<file path="src/rtl/ext_int_if.sv">
// Register/handshake bundle of the external interrupt unit.
// master: register writer + core (writes, ack); slave: ext_int_ctrl.
interface ext_int_if;
  logic       mcucr_we;
  logic [3:0] mcucr_wdata;
  logic       isc2_we;
  logic       isc2_wdata;
  logic       gicr_we;
  logic [2:0] gicr_wdata;
  logic       gifr_we;
  logic [2:0] gifr_wdata;
  logic       irq_ack;
  logic [3:0] mcucr_q;
  logic       isc2_q;
  logic [2:0] gicr_q;
  logic [2:0] gifr_q;
  logic       irq_req;
  logic [1:0] irq_vector;

  modport master (
    output mcucr_we, mcucr_wdata,
    output isc2_we, isc2_wdata,
    output gicr_we, gicr_wdata,
    output gifr_we, gifr_wdata,
    output irq_ack,
    input  mcucr_q, isc2_q, gicr_q,
    input  gifr_q, irq_req, irq_vector
  );

  modport slave (
    input  mcucr_we, mcucr_wdata,
    input  isc2_we, isc2_wdata,
    input  gicr_we, gicr_wdata,
    input  gifr_we, gifr_wdata,
    input  irq_ack,
    output mcucr_q, isc2_q, gicr_q,
    output gifr_q, irq_req, irq_vector
  );
endinterface

</file>
<file path="src/rtl/ext_int_ctrl.sv">
// External interrupt unit: INT0/INT1/INT2 sense, GICR/GIFR, prioritised req/ack.
// Ports: clk, clr_n (sync active-low), pin_int {INT2,INT1,INT0}, bus (ext_int_if.slave).
// Option: EXT_INT_FILTER_EN adds a FILTER_CYCLES glitch filter in front of the sampler.
module ext_int_ctrl #(
  parameter int FILTER_CYCLES = 4
) (
  input  logic       clk,
  input  logic       clr_n,
  input  logic [2:0] pin_int,
  ext_int_if.slave   bus
);

  if (FILTER_CYCLES < 1) begin : g_bad_cfg
    $error("FILTER_CYCLES must be at least 1");
  end

  logic [2:0] pin_src;

`ifdef EXT_INT_FILTER_EN
  localparam int CW = $clog2(FILTER_CYCLES + 1);

  logic [2:0]         filt_q, filt_d;
  logic [2:0][CW-1:0] cnt_q, cnt_d;

  // cnt counts consecutive raw samples that disagree with the
  // filtered level; any agreeing sample restarts the count.
  always_comb begin
    filt_d = filt_q;
    cnt_d  = '0;
    for (int i = 0; i < 3; i++) begin
      if (pin_int[i] != filt_q[i]) begin
        if (cnt_q[i] == CW'(FILTER_CYCLES - 1))
          filt_d[i] = pin_int[i];
        else
          cnt_d[i] = cnt_q[i] + 1'b1;
      end
    end
  end

  always_ff @(posedge clk) begin
    if (!clr_n) begin
      filt_q <= 3'b111;
      cnt_q  <= '0;
    end else begin
      filt_q <= filt_d;
      cnt_q  <= cnt_d;
    end
  end

  assign pin_src = filt_q;
`else
  assign pin_src = pin_int;
`endif

  logic [2:0] s_q, s_d, p_q, p_d;
  logic [3:0] mcucr_q, mcucr_d;
  logic       isc2_q, isc2_d;
  logic [2:0] gicr_q, gicr_d;
  logic [2:0] gifr_q, gifr_d;
  logic       irq_req_q, irq_req_d;
  logic [1:0] irq_vec_q, irq_vec_d;

  // Line-indexed views: [0]=INT0 [1]=INT1 [2]=INT2
  logic [2:0] en, flag, det, lvl, pend;
  logic [2:0] hw_clr, sw_clr, flag_n;
  logic [2:0] fall, rise, chg;
  logic [1:0][1:0] isc;
  logic       ack_take, cur_pend;
  logic [1:0] sel;

  assign en     = {gicr_q[0], gicr_q[2], gicr_q[1]};
  assign flag   = {gifr_q[0], gifr_q[2], gifr_q[1]};
  assign sw_clr = bus.gifr_we ?
                  {bus.gifr_wdata[0], bus.gifr_wdata[2],
                   bus.gifr_wdata[1]} : 3'b000;
  assign isc    = {mcucr_q[3:2], mcucr_q[1:0]};
  assign fall   = p_q & ~s_q;
  assign rise   = ~p_q & s_q;
  assign chg    = p_q ^ s_q;

  always_comb begin
    lvl = 3'b000;
    det = 3'b000;
    for (int i = 0; i < 2; i++) begin
      unique case (isc[i])
        2'b00: lvl[i] = 1'b1;
        2'b01: det[i] = chg[i];
        2'b10: det[i] = fall[i];
        2'b11: det[i] = rise[i];
      endcase
    end
    det[2] = isc2_q ? rise[2] : fall[2];
  end

  always_comb begin
    for (int i = 0; i < 3; i++)
      pend[i] = en[i] & (lvl[i] ? ~s_q[i] : flag[i]);
  end

  assign ack_take = bus.irq_ack & irq_req_q;

  always_comb begin
    hw_clr   = 3'b000;
    cur_pend = 1'b0;
    case (irq_vec_q)
      2'd1: begin
        hw_clr[0] = ack_take & ~lvl[0];
        cur_pend  = pend[0];
      end
      2'd2: begin
        hw_clr[1] = ack_take & ~lvl[1];
        cur_pend  = pend[1];
      end
      2'd3: begin
        hw_clr[2] = ack_take;
        cur_pend  = pend[2];
      end
      default: ;
    endcase
  end

  // A fresh detection in the clearing cycle keeps the flag set.
  assign flag_n = (flag & ~(hw_clr | sw_clr)) | det;

  always_comb begin
    sel = 2'd0;
    if (pend[0])      sel = 2'd1;
    else if (pend[1]) sel = 2'd2;
    else if (pend[2]) sel = 2'd3;
  end

  always_comb begin
    s_d     = pin_src;
    p_d     = s_q;
    mcucr_d = bus.mcucr_we ? bus.mcucr_wdata : mcucr_q;
    isc2_d  = bus.isc2_we  ? bus.isc2_wdata  : isc2_q;
    gicr_d  = bus.gicr_we  ? bus.gicr_wdata  : gicr_q;
    gifr_d  = {flag_n[1], flag_n[0], flag_n[2]};
    irq_req_d = irq_req_q;
    irq_vec_d = irq_vec_q;
    if (ack_take) begin
      // Drop for one cycle; the next cycle re-arbitrates.
      irq_req_d = 1'b0;
      irq_vec_d = 2'd0;
    end else if (!(irq_req_q && cur_pend)) begin
      // Vector stays frozen while its source still pends.
      irq_req_d = (sel != 2'd0);
      irq_vec_d = sel;
    end
  end

  always_ff @(posedge clk) begin
    if (!clr_n) begin
      s_q       <= 3'b111;
      p_q       <= 3'b111;
      mcucr_q   <= '0;
      isc2_q    <= 1'b0;
      gicr_q    <= '0;
      gifr_q    <= '0;
      irq_req_q <= 1'b0;
      irq_vec_q <= '0;
    end else begin
      s_q       <= s_d;
      p_q       <= p_d;
      mcucr_q   <= mcucr_d;
      isc2_q    <= isc2_d;
      gicr_q    <= gicr_d;
      gifr_q    <= gifr_d;
      irq_req_q <= irq_req_d;
      irq_vec_q <= irq_vec_d;
    end
  end

  assign bus.mcucr_q    = mcucr_q;
  assign bus.isc2_q     = isc2_q;
  assign bus.gicr_q     = gicr_q;
  assign bus.gifr_q     = gifr_q;
  assign bus.irq_req    = irq_req_q;
  assign bus.irq_vector = irq_vec_q;

endmodule

</file>
<file path="src/flat_wrapper.sv">
// flat-port wrapper written by rule: the top's interface ports become plain ports
module ext_int_ctrl_flat 
#(
  parameter int FILTER_CYCLES = 4
)
  (clk, clr_n, pin_int, bus_mcucr_we, bus_mcucr_wdata, bus_isc2_we, bus_isc2_wdata, bus_gicr_we, bus_gicr_wdata, bus_gifr_we, bus_gifr_wdata, bus_irq_ack, bus_mcucr_q, bus_isc2_q, bus_gicr_q, bus_gifr_q, bus_irq_req, bus_irq_vector);
  ext_int_if bus_i ();
  input  logic clk;
  input  logic clr_n;
  input  logic [2:0] pin_int;
  input wire logic [$bits(bus_i.mcucr_we)-1:0] bus_mcucr_we;
  input wire logic [$bits(bus_i.mcucr_wdata)-1:0] bus_mcucr_wdata;
  input wire logic [$bits(bus_i.isc2_we)-1:0] bus_isc2_we;
  input wire logic [$bits(bus_i.isc2_wdata)-1:0] bus_isc2_wdata;
  input wire logic [$bits(bus_i.gicr_we)-1:0] bus_gicr_we;
  input wire logic [$bits(bus_i.gicr_wdata)-1:0] bus_gicr_wdata;
  input wire logic [$bits(bus_i.gifr_we)-1:0] bus_gifr_we;
  input wire logic [$bits(bus_i.gifr_wdata)-1:0] bus_gifr_wdata;
  input wire logic [$bits(bus_i.irq_ack)-1:0] bus_irq_ack;
  output wire logic [$bits(bus_i.mcucr_q)-1:0] bus_mcucr_q;
  output wire logic [$bits(bus_i.isc2_q)-1:0] bus_isc2_q;
  output wire logic [$bits(bus_i.gicr_q)-1:0] bus_gicr_q;
  output wire logic [$bits(bus_i.gifr_q)-1:0] bus_gifr_q;
  output wire logic [$bits(bus_i.irq_req)-1:0] bus_irq_req;
  output wire logic [$bits(bus_i.irq_vector)-1:0] bus_irq_vector;
  assign bus_i.mcucr_we = bus_mcucr_we;
  assign bus_i.mcucr_wdata = bus_mcucr_wdata;
  assign bus_i.isc2_we = bus_isc2_we;
  assign bus_i.isc2_wdata = bus_isc2_wdata;
  assign bus_i.gicr_we = bus_gicr_we;
  assign bus_i.gicr_wdata = bus_gicr_wdata;
  assign bus_i.gifr_we = bus_gifr_we;
  assign bus_i.gifr_wdata = bus_gifr_wdata;
  assign bus_i.irq_ack = bus_irq_ack;
  assign bus_mcucr_q = bus_i.mcucr_q;
  assign bus_isc2_q = bus_i.isc2_q;
  assign bus_gicr_q = bus_i.gicr_q;
  assign bus_gifr_q = bus_i.gifr_q;
  assign bus_irq_req = bus_i.irq_req;
  assign bus_irq_vector = bus_i.irq_vector;
  ext_int_ctrl #(.FILTER_CYCLES(FILTER_CYCLES)) u_core (.clk(clk), .clr_n(clr_n), .pin_int(pin_int), .bus(bus_i));
endmodule
</file>
<file path="config.mk">
export PLATFORM = ihp-sg13g2
export DESIGN_NAME = ext_int_ctrl_flat
export DESIGN_NICKNAME = d
export VERILOG_FILES = /design/src/rtl/ext_int_if.sv /design/src/rtl/ext_int_ctrl.sv /design/src/flat_wrapper.sv
export SDC_FILE = /design/constraint.sdc
export NUM_CORES = 1
export LEC_CHECK = 0
export BUFFER_PORTS_ARGS = -buffer_cell sg13g2_buf_2
export CAP_MARGIN = 20
export CELL_PAD_IN_SITES_DETAIL_PLACEMENT = 0
export CELL_PAD_IN_SITES_GLOBAL_PLACEMENT = 1
export CORE_AREA = 20 20 91 94
export CTS_BUF_LIST = sg13g2_buf_8
export DETAILED_ROUTE_END_ITERATION = 16
export DIE_AREA = 0 0 111 114
export PLACE_DENSITY = 0.73
export SLEW_MARGIN = 20
export SYNTH_ARGS = -nofsm -noshare
export SYNTH_HDL_FRONTEND = slang
export SYNTH_SLANG_ARGS = --single-unit
</file>
<file path="constraint.sdc">
create_clock -name clk -period 0.8 [get_ports clk]
set_clock_uncertainty 0.05 [all_clocks]
set_input_delay 0.04 -clock clk [delete_from_list [all_inputs] [get_ports clk]]
set_output_delay 0.04 -clock clk [all_outputs]
set_load 0.01 [all_outputs]
</file>
Word level (Yosys, flattened, before mapping) --
Cells that the tools add are included.
Word-level totals: input port bits 21, flip-flop bits (word level) 20, word-level logic and storage cells 57
Operators by class: eq/ne operators 9, reductions and logical operators 5, bitwise logic cells 20, mux-type cells 15
Operators by type and width (number):
- 2-bit == test, second input constant | 6
- 3-bit bitwise AND | 3
- 3-bit inverter | 3
- 1-bit case mux with 3 select lines | 3
- 1-bit two-way mux | 8
- 1-bit bitwise AND | 6
- 2-bit by 1-bit == test with 1-bit output, second input constant | 3
- 2-bit two-way mux | 3
- 3-bit OR | 2
- 1-bit inverter | 5
- 2-bit logical NOT | 2
- 3-bit two-way mux | 1
- 2-bit nonzero test | 1
- 2-bit OR reduction | 1
- 2-bit XOR | 1
- 1-bit logical AND | 1

Logic depth before layout (Yosys ltp) --
Gate-level depths: netlist of run 1.
depth after elaboration 9, gate-level depth with buffers 4

Worst setup path after synthesis of run 1 --
Ideal clock, no wire load.
path type reg-to-reg, start register u_core.mcucr_q[0] (netlist: u_core.bus.mcucr_q[0]), end register u_core.irq_vec_q[0] (netlist: u_core.bus.irq_vector[0]), stages on the path, launching flop included 5, clock period less this slack 853 ps, data arrival time 665 ps, data required time 612 ps, setup slack -53 ps, cells stage by stage dfrbpq_1 or3_1 a21oi_2 o21ai_1 a221oi_1
Between the ends: word-level cells in the longest chain between the ends 6
RTL lines:
- start, declared | line ext_int_ctrl.sv:56 | logic [3:0] mcucr_q, mcucr_d;
- start signal, assigned | line ext_int_ctrl.sv:165 | mcucr_q <= mcucr_d;
- 2-bit logical NOT * | line ext_int_ctrl.sv:85 | unique case (isc[i])
- 1-bit two-way mux * | line ext_int_ctrl.sv:85
- 1-bit two-way mux * | line ext_int_ctrl.sv:97 | pend[i] = en[i] & (lvl[i] ? ~s_q[i] : flag[i]);
- 1-bit bitwise AND * | line ext_int_ctrl.sv:97
- 1-bit case mux with 3 select lines | line ext_int_ctrl.sv:105 | case (irq_vec_q)
- 1-bit logical AND | line ext_int_ctrl.sv:145 | end else if (!(irq_req_q && cur_pend)) begin
- end signal, assigned | line ext_int_ctrl.sv:170 | irq_vec_q <= irq_vec_d;
- end, declared | line ext_int_ctrl.sv:61 | logic [1:0] irq_vec_q, irq_vec_d;
Every way passes the cells marked *; elsewhere a longest branch is shown, timed or not. A chain may end at the register's enable or synchronous reset.

Worst setup path after layout of run 1 --
start register u_core.mcucr_q[1] (netlist: u_core.bus.mcucr_q[1]), end register u_core.irq_vec_q[0] (netlist: u_core.bus.irq_vector[0])
Same word-level chain as after synthesis.

==> impl_summary.txt, run 1 <==
----------------------------------------------------
[Run status]
  Status ... finished with violations
  Failing checks ... negative setup slack

[STA]
  Max transition margin ... 93.7%
  Transition time at the pin with the least slew margin ... 0.157 ns
  Final Hold Viols ... 0
  Count of final setup violators ... 3
  Worst setup margin ... -0.0564 ns
  Unrepaired setup endpoints after global routing ... true
  Setup_tns ... -0.129 ns
  Number of max-slew violations in the final report ... 0
  Post-layout minimum cycle time ... 0.856 ns
  Hold Worst Slack ... 0.0136 ns
  F_max ... 1170 MHz
  Final worst path period share ... 107%
  Max-fanout violation count ... 0

[Routing]
  Count of unresolved DRC violations after routing ... 0
  Initial drt markers ... 20
  1st-pass router iterations ... 4
  Final wirelength ... 3620 um
  Via density per instance ... 4.81
  Average detailed-routed wire length per instance ... 20.2 um
  Number of antenna-violating nets in the routed design ... 0
  Count of vias placed by the detailed router ... 861

[Die]
  Total die area ... 0.0127 mm2
  Area of the core region ... 0.00480 mm2
  # Taps ... 0
  Initial Util ... 36.1%
  Io pins ... 35
  Rows ... 18
  DIE HEIGHT ... 114 um
  Die X ... 111 um

[Cells and area]
  Utilization after layout ... 50.8%
  Combined area of the multi-input logic cells ... 708 um2
  Seq. cell area ... 987 um2
  Inserted Diodes ... 0
  Syn-to-layout area delta ... 40.8%
  Fin area ... 0.00244 mm2
  Fillers ... 289
  Most common library cell in the layout ignoring fill and taps ... buf_2
  Highest-count cells in the layout ignoring fill and taps ... buf_2 (37), tiehi (20), nand2b_1 (19)
  Fraction of layout cells with a size suffix above 1 ... 27.4%
  NumNets Final ... 200

[Global routing]
  Overall Global Routing Usage ... 4.35%
  Antenna violations before repair ... 0
  Overflow left after global routing ... 0
  Most used routing layer in global routing ... Metal2
  Global-route track usage on Metal4 ... 0%
  Number of global-route vias before repair ... 897
  GR Metal3 Demand/Resource ... 5.96%
  Wire length of the first global-routing pass ... 5620 um
  Maximum number of pins on one net before global-route repair ... 9
  Global-route track usage on Metal2 ... 12.4%

[Setup path]
  Biggest cell delay along the critical path ... 0.18 ns
  Crit-path cells ... or3_1 > a21oi_2 > o21ai_1 > a221oi_1
  Required time of the worst setup path ... 0.75 ns
  Destination of the worst register-to-register timing path ... u_core.bus.irq_vector[0]$_SDFFE_PP0N_
  Setup crit start kind ... flop
  Crit Reg-Reg Startpoint ... u_core.bus.mcucr_q[1]$_SDFFE_PN0P_
  Cell count of the worst reg-to-reg path ... 4
  Arrival time worst endpoint ... 0.81 ns
  Classification of the worst setup path ... reg2reg
  Worst path slowest cell ... dfrbpq_2
  Bufs and invs on worst path ... 0
  R2r setup slk ... -0.06 ns
  Maximum fanout encountered on the critical timing path ... 3
  Cell class contributing the biggest share of worst-path delay ... compound AO/OA/AOI/OAI gates
  Sort of element at the end of the critical path ... flop

[CTS]
  Number of sinks driven by the clock tree ... 20
  Clock latency on the worst-skew pair ... 0.14 ns
  CTS tree ... built
  Number of H-tree levels ... 2
  Clock input transition at the sequential cells of the worst setup and hold paths ... 0.03 ns
  Cts bufs inserted ... 5
  Clk buf depth ... 2
  Setup Buffers After CTS ... 0
  Clock Root Buffer ... buf_8

[Pwr]
  Cell Pwr Density ... 942 mW/mm2
  Leak Pwr ... 159 nW
  Peak supply drop ... 0.00908 V
  Final Power ... 2.30 mW

[Placed design]
  GPL Wtd Cong ... 0.490
  Quantity of I/O buffers inserted on ports ... 34
  Post-detailed-placement half-perimeter wirelength ... 3040 um
  Area post-placement ... 0.00229 mm2

[Worst hold path]
  Classification of the worst-slack hold path ... in2reg
  WHS Path Cells ... 2
  Hold-critical path endpoint ... u_core.p_d[0]$_SDFF_PN1_
  Start point of the worst hold path ... pin_int[0]

[Synthesis]
  Cell types with the largest area share after synthesis ... dfrbpq_1 (57%), nand2b_1 (9.9%), a21oi_1 (7.9%)
  Share of the yosys chip area belonging to registers ... 56.5%
  Area of the mapped netlist ... 0.00173 mm2
  Synth top area share ... 56.5%
  Average size of a mapped cell ... 16.5 um2
  Cell taking the most area after synthesis ... dfrbpq_1
  Post-Syn Instances ... 105
  Yosys warnings ... 1
  Register bit total from synthesis ... 20
  Synth cell types ... 22

[Run]
  MaxCap Viol Count ... 0

----------------------------------------------------
-- stage by stage --
step           std cells  worst slack, ns
5_1_grt              179           -0.121
6_report             179          -0.0564
3_3_place_gp         171          -0.0201
3_5_place_dp         171          -0.0442
4_1_cts              179          -0.0558
2_1_floorplan        124          -0.0210
-- layer usage --
| layer | wire length, um | part of all wire [%] |
|---|---|---|
| Metal5 | 0 | 0 |
| Metal2 | 2190 | 60 |
| Metal4 | 41 | 1.1 |
| Metal3 | 1390 | 38 |
-- where the power goes --
group / total (mW) / internal, mW / switching, mW
Clock: 0.718 / 0.467 / 0.251
Sequential: 1.40 / 1.38 / 0.0176
Combinational: 0.179 / 0.0929 / 0.0863
Total: 2.30 / 1.94 / 0.355
-- final cells by class --
cell class | instances | area share [%]
clock inverter | 2 | 0.446
tie | 20 | 5.95
inverter | 6 | 1.34
multi-input combinational | 77 | 29.0
timing repair buffer | 49 | 18.0
clock buffer | 5 | 4.83
sequential | 20 | 40.4
-- sequential cells by signal, indices dropped and copies added (netlist names) --
name / cells
u_core.bus.irq_vector: 2
u_core.bus.mcucr_q: 4
u_core.bus.irq_req: 1
u_core.bus.gifr_q: 3
u_core.bus.gicr_q: 3
u_core.p_d: 3
u_core.p_q: 3
u_core.bus.isc2_q: 1
-- timing repair --
| action | in CTS | in global routing |
|---|---|---|
| hold buffers | 1 | 0 |
| pin swaps | 2 | 5 |
| setup endpoints to repair | 4 | 5 |
| hold endpoints to repair | 1 | 0 |
| resized for setup | 1 | 2 |
-- worst max path at each step --
stage / startpoint / end / slack [ns] / depth (start not counted)
floorplan: u_core.bus.mcucr_q[3]$_SDFFE_PN0P_ / u_core.bus.irq_vector[0]$_SDFFE_PP0N_ / -0.02 / 4
global placement: u_core.bus.mcucr_q[1]$_SDFFE_PN0P_ / u_core.bus.irq_vector[1]$_SDFFE_PP0N_ / -0.02 / 4
detailed placement: u_core.p_d[0]$_SDFF_PN1_ / u_core.bus.irq_vector[0]$_SDFFE_PP0N_ / -0.04 / 4
CTS: u_core.p_d[0]$_SDFF_PN1_ / u_core.bus.irq_vector[0]$_SDFFE_PP0N_ / -0.06 / 4
global route: u_core.bus.mcucr_q[1]$_SDFFE_PN0P_ / u_core.bus.irq_vector[1]$_SDFFE_PP0N_ / -0.12 / 4
finish: u_core.bus.mcucr_q[1]$_SDFFE_PN0P_ / u_core.bus.irq_vector[0]$_SDFFE_PP0N_ / -0.06 / 4
-- cell usage after synthesis --
master     n
tiehi      1
and2_1     1
mux2_1     1
buf_1      1
a221oi_1   2
nand2b_1  19
dfrbpq_1  20
nor2_1     3
o21ai_1    4
nor2b_1    2
a22oi_1    1
nand4_1    1
a21oi_1   15
nor3_1     3
or4_1      1
a21oi_2    1
a21o_1     1
inv_1      6
nand2_1   16
nand3_1    4
or2_1      1
or3_1      1
-- cells by family (layout without fill, tap and decap cells) --
family	Yosys count	in the layout	share of synthesized area, %
DFF	20	20	56.5
muxes	1	1	1.05
other	1	20	0.419
buffers and inverters	7	62	2.30
and+or+nand+nor	52	52	25.9
AOI/OAI and AO/OA	24	24	13.8
(Power assumes the default switching activity.)
==> run 2, diff against run 1 <==
Settings changed: ABC_AREA set to 1, CORE_AREA 20 20 91 94 to 20 20 92 95, DIE_AREA 0 0 111 114 to 0 0 112 115, PLACE_DENSITY 0.73 to 0.74.
==> impl_summary.txt, run 2 <==
----------------------------------------------------
[CTS]
  Cts bufs inserted ... 5 (unchanged)
  Clock latency on the worst-skew pair ... 0.14 ns (about the same)
  CTS tree ... built (unchanged)
  Clock input transition at the sequential cells of the worst setup and hold paths ... 0.03 ns (about the same)
  Clk buf depth ... 2 (unchanged)
  Clock Root Buffer ... buf_8 (unchanged)
  Number of sinks driven by the clock tree ... 20 (unchanged)
  Number of H-tree levels ... 2 (unchanged)

[Setup path]
  Setup crit start kind ... flop (unchanged)
  R2r setup slk ... -0.13 ns (was -0.06 ns)
  Biggest cell delay along the critical path ... 0.18 ns (about the same)
  Required time of the worst setup path ... 0.77 ns (was 0.75 ns)
  Origin of the worst setup path ... u_core.bus.mcucr_q[3]$_SDFFE_PN0P_ (was u_core.bus.mcucr_q[1]$_SDFFE_PN0P_)
  Arrival time worst endpoint ... 0.90 ns (was 0.81 ns)
  Worst path slowest cell ... dfrbpq_2 (unchanged)
  Maximum fanout encountered on the critical timing path ... 4 (was 3)
  Worst path most repeated cell ... nand2_2
  Classification of the worst setup path ... reg2reg (unchanged)
  Crit-path cells ... nor2_2 > inv_2 > nand2_2 > nand3_1 > nand3_1 > nand2_1 > nand2_2 > nand2_2 > nor2b_2 (was or3_1 > a21oi_2 > o21ai_1 > a221oi_1)
  Sort of element at the end of the critical path ... flop (unchanged)
  Crit Reg-Reg Startpoint ... u_core.bus.mcucr_q[3]$_SDFFE_PN0P_ (was u_core.bus.mcucr_q[1]$_SDFFE_PN0P_)

[Placed design]
  Post-Place Setup Slack ... -0.108 ns (was -0.0442 ns)
  Quantity of I/O buffers inserted on ports ... 34 (unchanged)
  Post-detailed-placement half-perimeter wirelength ... 3050 um (was 3040 um)
  GPL Wtd Cong ... 0.514 (was 0.490)
  Placed Cells ... 198 (was 171)

[STA]
  Max transition margin ... 94.5% (was 93.7%)
  Hold Worst Slack ... 0.00798 ns (was 0.0136 ns)
  Worst setup margin ... -0.131 ns (was -0.0564 ns)
  Post-layout minimum cycle time ... 0.931 ns (was 0.856 ns)
  Unrepaired setup endpoints after global routing ... true (unchanged)
  Transition time at the pin with the least slew margin ... 0.139 ns (was 0.157 ns)
  Setup_tns ... -0.243 ns (was -0.129 ns)
  Count of final setup violators ... 3 (unchanged)
  Final worst path period share ... 116% (was 107%)
  Final Hold Viols ... 0 (unchanged)
  F_max ... 1070 MHz (was 1170 MHz)
  Number of max-slew violations in the final report ... 0 (unchanged)
  Max-fanout violation count ... 0 (unchanged)

[Pwr]
  Peak supply drop ... 0.00908 V (about the same)
  Net Sw Power ... 427 uW (was 355 uW)
  Leak Pwr ... 168 nW (was 159 nW)
  Portion of total power attributed to combinational logic ... 10.7% (was 7.8%)
  Sequential share of power ... 58.8% (was 60.9%)
  Internal power contribution ... 1.99 mW (was 1.94 mW)
  Cell Pwr Density ... 919 mW/mm2 (was 942 mW/mm2)
  Clock group share of total power ... 30.5% (was 31.3%)
  Proportion of total power due to net switching ... 17.6% (was 15.4%)

[Cells and area]
  Seq. cell area ... 989 um2 (was 987 um2)
  Fillers ... 318 (was 289)
  Highest-count cells in the layout ignoring fill and taps ... buf_2 (36), buf_1 (26), tiehi (20) (was buf_2 (37), tiehi (20), nand2b_1 (19))
  Syn-to-layout area delta ... 45.4% (was 40.8%)
  Combined area of the multi-input logic cells ... 697 um2 (was 708 um2)
  Most common library cell in the layout ignoring fill and taps ... buf_2 (unchanged)
  Inserted Diodes ... 0 (unchanged)
  NumNets Final ... 228 (was 200)
  Count of non-filler cells in the finished layout ... 208 (was 179)
  Largest register FFs ... 4 (unchanged)
  Largest reg by FF count ... u_core.bus.mcucr_q (unchanged)
  Fraction of layout cells with a size suffix above 1 ... 30.3% (was 27.4%)

[Synthesis]
  List of most frequent post-synthesis cells ... dfrbpq_1 (20), a21oi_1 (18), inv_1 (17) (was dfrbpq_1 (20), nand2b_1 (19), nand2_1 (16))
  Library cell with the highest instance count after synthesis ... dfrbpq_1 (unchanged)
  Post-Syn Instances ... 119 (was 105)
  Area of the mapped netlist ... 0.00181 mm2 (was 0.00173 mm2)
  Predominant post-synthesis flop cell ... dfrbpq_1 (unchanged)
  Cell types with the largest area share after synthesis ... dfrbpq_1 (54%), a21oi_1 (9.0%), o21ai_1 (5.5%) (was dfrbpq_1 (57%), nand2b_1 (9.9%), a21oi_1 (7.9%))
  Synth cell types ... 20 (was 22)
  Register bit total from synthesis ... 20 (unchanged)
  Average size of a mapped cell ... 15.2 um2 (was 16.5 um2)
  Cell taking the most area after synthesis ... dfrbpq_1 (unchanged)
  Synth top area share ... 54.2% (was 56.5%)
  Yosys warnings ... 1 (unchanged)
  Share of the yosys chip area belonging to registers ... 54.2% (was 56.5%)

[Routing]
  Count of unresolved DRC violations after routing ... 0 (unchanged)
  Initial drt markers ... 48 (was 20)
  Via density per instance ... 4.57 (was 4.81)
  Average detailed-routed wire length per instance ... 17.9 um (was 20.2 um)
  Number of antenna-violating nets in the routed design ... 0 (unchanged)
  Count of vias placed by the detailed router ... 951 (was 861)
  1st-pass router iterations ... 4 (unchanged)
  Final wirelength ... 3720 um (was 3620 um)

[Run]
  MaxCap Viol Count ... 0 (unchanged)

[Global routing]
  Number of global-route vias before repair ... 959 (was 897)
  Overflow left after global routing ... 0 (unchanged)
  Antenna violations before repair ... 0 (unchanged)
  Maximum number of pins on one net before global-route repair ... 9 (unchanged)
  Wire length of the first global-routing pass ... 5890 um (was 5620 um)
  Overall Global Routing Usage ... 4.38% (was 4.35%)

[Die]
  Rows ... 19 (was 18)
  Die X ... 112 um (was 111 um)
  Initial Util ... 35.2% (was 36.1%)
  # Taps ... 0 (unchanged)
  Total die area ... 0.0129 mm2 (was 0.0127 mm2)
  Area of the core region ... 0.00514 mm2 (was 0.00480 mm2)
  DIE HEIGHT ... 115 um (was 114 um)
  Io pins ... 35 (unchanged)

[Run status]
  Failing checks ... negative setup slack (unchanged)
  Status ... finished with violations (unchanged)

[Worst hold path]
  Start point of the worst hold path ... pin_int[0] (unchanged)
  Classification of the worst-slack hold path ... in2reg (unchanged)

----------------------------------------------------
[run 2: per-stage QoR]
stage | total power [mW] | instance area [um2] | utilization [%]
final | 2.42 | 2630 | 51.2
after global routing | 2.52 | 2630 | 51.2
after CTS | 2.44 | 2620 | 51.0
after detailed placement | 1.68 | 2450 | 47.8
after global placement | 1.67 | 2450 | 47.8
after floorplan | 1.55 | 1950 | -
[run 2: kinds of logic after synthesis]
kind of cell	share of synthesized area (%)
AO/OA/AOI/OAI	16.5
buffers and inverters	7.72
flip-flops	54.2
other	0.401
AND/OR/NAND/NOR	21.2
[run 2: repair_timing]
action / CTS / global route
setup buffers: 1 / 0
endpoints found under the hold margin: 1 / 0
pin swaps: 1 / 2
hold buffers: 1 / 0
endpoints found under the setup margin: 4 / 5
gates resized for setup: 2 / 5
[run 2: worst paths after layout]
path / end / cells past startpoint
min reg2reg: u_core.p_q[2]$_SDFF_PN1_ / 2
max reg2reg: u_core.bus.irq_vector[1]$_SDFFE_PP0N_ / 9
max: u_core.bus.irq_vector[1]$_SDFFE_PP0N_ / 9
min: u_core.p_d[0]$_SDFF_PN1_ / 2
[run 2: critical path, delay by kind of cell, from the launching register on]
kind / cells / cell delay [ns]
flip-flops: 1 / 0.18
AND/OR/NAND/NOR: 8 / 0.54
buffers and inverters: 1 / 0.05
[run 2: power groups by stage]
stage          Combinational (mW)  Sequential [mW]  Clock, mW
6_report                    0.258             1.42      0.737
5_1_grt                     0.293             1.43      0.804
4_1_cts                     0.257             1.42      0.760
3_5_place_dp                0.249             1.43          0
3_3_place_gp                0.245             1.43          0
2_1_floorplan               0.104             1.44          0
[run 2: area by class of cell]
type                            count  area share (%)
Clock buffer                        5            4.48
Clock inverter                      3           0.621
Inverter                           21            5.10
Multi-Input combinational cell     76            26.5
Sequential cell                    20            37.6
Tie cell                           20            5.52
Timing Repair Buffer               63            20.2
[run 2: per-layer routing]
metal   share of wire (%)  routed length (um)  global-route usage, %
Metal4                1.9                  72                      0
Metal2                 58                2170                   12.3
Metal3                 40                1480                   6.20
Metal5                  0                   0                      0
==> run 3, diff against run 2 <==
Settings changed: CORE_AREA 20 20 92 95 to 20 20 93 96, CTS_BUF_LIST sg13g2_buf_8 to unset, DIE_AREA 0 0 112 115 to 0 0 113 116, PLACE_DENSITY 0.74 to 0.72, SLEW_MARGIN 20 to 5.
==> impl_summary.txt, run 3 (synthesized netlist as in run 2, its figures left out) <==
----------------------------------------------------
[Routing]
  Metal2 Wirelength ... 2250 um (was 2170 um)
  Count of unresolved DRC violations after routing ... 0 (unchanged)
  Average detailed-routed wire length per instance ... 17.5 um (was 17.9 um)
  Via density per instance ... 4.41 (was 4.57)
  Number of antenna-violating nets in the routed design ... 0 (unchanged)
  Count of vias placed by the detailed router ... 971 (was 951)
  Final wirelength ... 3850 um (was 3720 um)
  Metal3 wire length ... 1530 um (was 1480 um)
  Routed length on Metal4 ... 70 um (was 72 um)
  Initial drt markers ... 38 (was 48)
  1st-pass router iterations ... 4 (unchanged)

[CTS]
  Clock input transition at the sequential cells of the worst setup and hold paths ... 0.05 ns (was 0.03 ns)
  Cts bufs inserted ... 5 (unchanged)
  Number of H-tree levels ... 2 (unchanged)
  Clk buf depth ... 2 (unchanged)
  Clock Root Buffer ... buf_4 (was buf_8)
  CTS tree ... built (unchanged)
  Clock latency on the worst-skew pair ... 0.19 ns (was 0.14 ns)
  Number of sinks driven by the clock tree ... 20 (unchanged)

[Die]
  Io pins ... 35 (unchanged)
  Rows ... 19 (unchanged)
  Initial Util ... 34.8% (was 35.2%)
  Die X ... 113 um (was 112 um)
  # Taps ... 0 (unchanged)
  DIE HEIGHT ... 116 um (was 115 um)
  Area of the core region ... 0.00521 mm2 (was 0.00514 mm2)
  Total die area ... 0.0131 mm2 (was 0.0129 mm2)

[STA]
  Count of final setup violators ... 2 (was 3)
  F_max ... 1090 MHz (was 1070 MHz)
  Final worst path period share ... 114% (was 116%)
  Final Hold Viols ... 0 (unchanged)
  Max-fanout violation count ... 0 (unchanged)
  Unrepaired setup endpoints after global routing ... true (unchanged)
  Worst setup margin ... -0.115 ns (was -0.131 ns)
  Post-layout minimum cycle time ... 0.915 ns (was 0.931 ns)
  Max transition margin ... 94.3% (was 94.5%)
  Number of max-slew violations in the final report ... 0 (unchanged)
  Hold Worst Slack ... 0.0102 ns (was 0.00798 ns)
  Transition time at the pin with the least slew margin ... 0.143 ns (was 0.139 ns)
  Setup_tns ... -0.222 ns (was -0.243 ns)

[Run]
  MaxCap Viol Count ... 0 (unchanged)

[Setup path]
  Setup crit start kind ... flop (unchanged)
  Classification of the worst setup path ... reg2reg (unchanged)
  Sort of element at the end of the critical path ... flop (unchanged)
  Required time of the worst setup path ... 0.83 ns (was 0.77 ns)
  Arrival time worst endpoint ... 0.94 ns (was 0.90 ns)
  Maximum fanout encountered on the critical timing path ... 4 (unchanged)

[Pwr]
  Peak supply drop ... 0.00934 V (was 0.00908 V)
  Cell Pwr Density ... 792 mW/mm2 (was 919 mW/mm2)
  Leak Pwr ... 166 nW (was 168 nW)

[Cells and area]
  Fraction of layout cells with a size suffix above 1 ... 27.7% (was 30.3%)
  Syn-to-layout area delta ... 54.7% (was 45.4%)
  Largest register FFs ... 4 (unchanged)
  Most common library cell in the layout ignoring fill and taps ... buf_2 (unchanged)
  Highest-count cells in the layout ignoring fill and taps ... buf_2 (34), buf_1 (29), tiehi (20) (was buf_2 (36), buf_1 (26), tiehi (20))
  Inserted Diodes ... 0 (unchanged)
  NumNets Final ... 240 (was 228)
  Largest reg by FF count ... u_core.bus.mcucr_q (unchanged)

[Run status]
  Failing checks ... negative setup slack (unchanged)
  Status ... finished with violations (unchanged)

[Global routing]
  Overflow left after global routing ... 0 (unchanged)
  Antenna violations before repair ... 0 (unchanged)
  Wire length of the first global-routing pass ... 5980 um (was 5890 um)
  Overall Global Routing Usage ... 4.28% (was 4.38%)
  Maximum number of pins on one net before global-route repair ... 9 (unchanged)
  Number of global-route vias before repair ... 1008 (was 959)

[Placed design]
  GPL Wtd Cong ... 0.513 (was 0.514)
  Quantity of I/O buffers inserted on ports ... 34 (unchanged)
  Post-detailed-placement half-perimeter wirelength ... 3020 um (was 3050 um)

[Worst hold path]
  Classification of the worst-slack hold path ... in2reg (unchanged)

----------------------------------------------------
## run 3: cell count changes in the layout (fill, tap and decap cells not counted), moves of 2 or more
cell,before,now
buf_1,26,29
inv_1,19,17
buf_2,36,34
dlygate4sd3_1,1,14
buf_4,0,6
buf_8,5,0
## run 3: stage by stage
stage	utilization (%)	cells	cell area (um2)	power (mW)	setup WS, ns
6_report	53.7	220	2800	2.22	-0.115
5_1_grt	53.7	220	2800	2.31	-0.196
4_1_cts	53.5	220	2780	2.24	-0.106
3_5_place_dp	47.0	197	2450	1.68	-0.102
3_3_place_gp	47.0	197	2450	1.67	-0.0726
2_1_floorplan	-	138	1950	1.55	-0.0514
## run 3: layout make-up
class	instances	area, um2
clock buffers	8	94.3
fillers	303	2410
inverters	21	132
multi-input cells	76	697
flip-flops and latches	20	989
tie cells	20	145
repair buffers	75	740
## run 3: repair_timing
item	in CTS	in global routing
gates cloned	0	0
pin swaps	2	3
hold buffers	14	0
gates resized for setup	2	4
setup endpoints to repair	3	6
setup buffers	1	0
endpoints found under the hold margin	11	0
## run 3: power breakdown
group          internal, mW  switching (mW)  total (mW)
sequential             1.39          0.0238        1.42
combinational         0.155           0.140       0.295
clock                 0.272           0.231       0.503
total                  1.82           0.395        2.22
## run 3: worst paths after layout
path                                       from  cells past startpoint                                     to  slack (ns)
min reg2reg            u_core.p_d[2]$_SDFF_PN1_                      2               u_core.p_q[2]$_SDFF_PN1_        0.27
max          u_core.bus.mcucr_q[1]$_SDFFE_PN0P_                      9  u_core.bus.irq_vector[1]$_SDFFE_PP0N_       -0.11
max reg2reg  u_core.bus.mcucr_q[1]$_SDFFE_PN0P_                      9  u_core.bus.irq_vector[1]$_SDFFE_PP0N_       -0.11
min                          bus_mcucr_wdata[2]                      3     u_core.bus.mcucr_q[2]$_SDFFE_PN0P_        0.01
## run 3: worst max-delay path: stages, from the launching register on
cell and delay, ns:
dfrbpq_2 0.19, nor2_2 0.09, inv_2 0.04, nand2_2 0.03, nand4_1 0.09, nand3_1 0.11
nand2_1 0.06, nand2_1 0.05, nand2_2 0.05, nor2b_2 0.04
## run 3: metal layers
metal | up-vias | share of wire (%) | track usage (%)
Metal4 | 0 | 1.8 | 0
Metal3 | 17 | 40 | 6.32
Metal1 | 579 | - | -
Metal5 | - | 0 | 0
Metal2 | 375 | 58 | 11.3
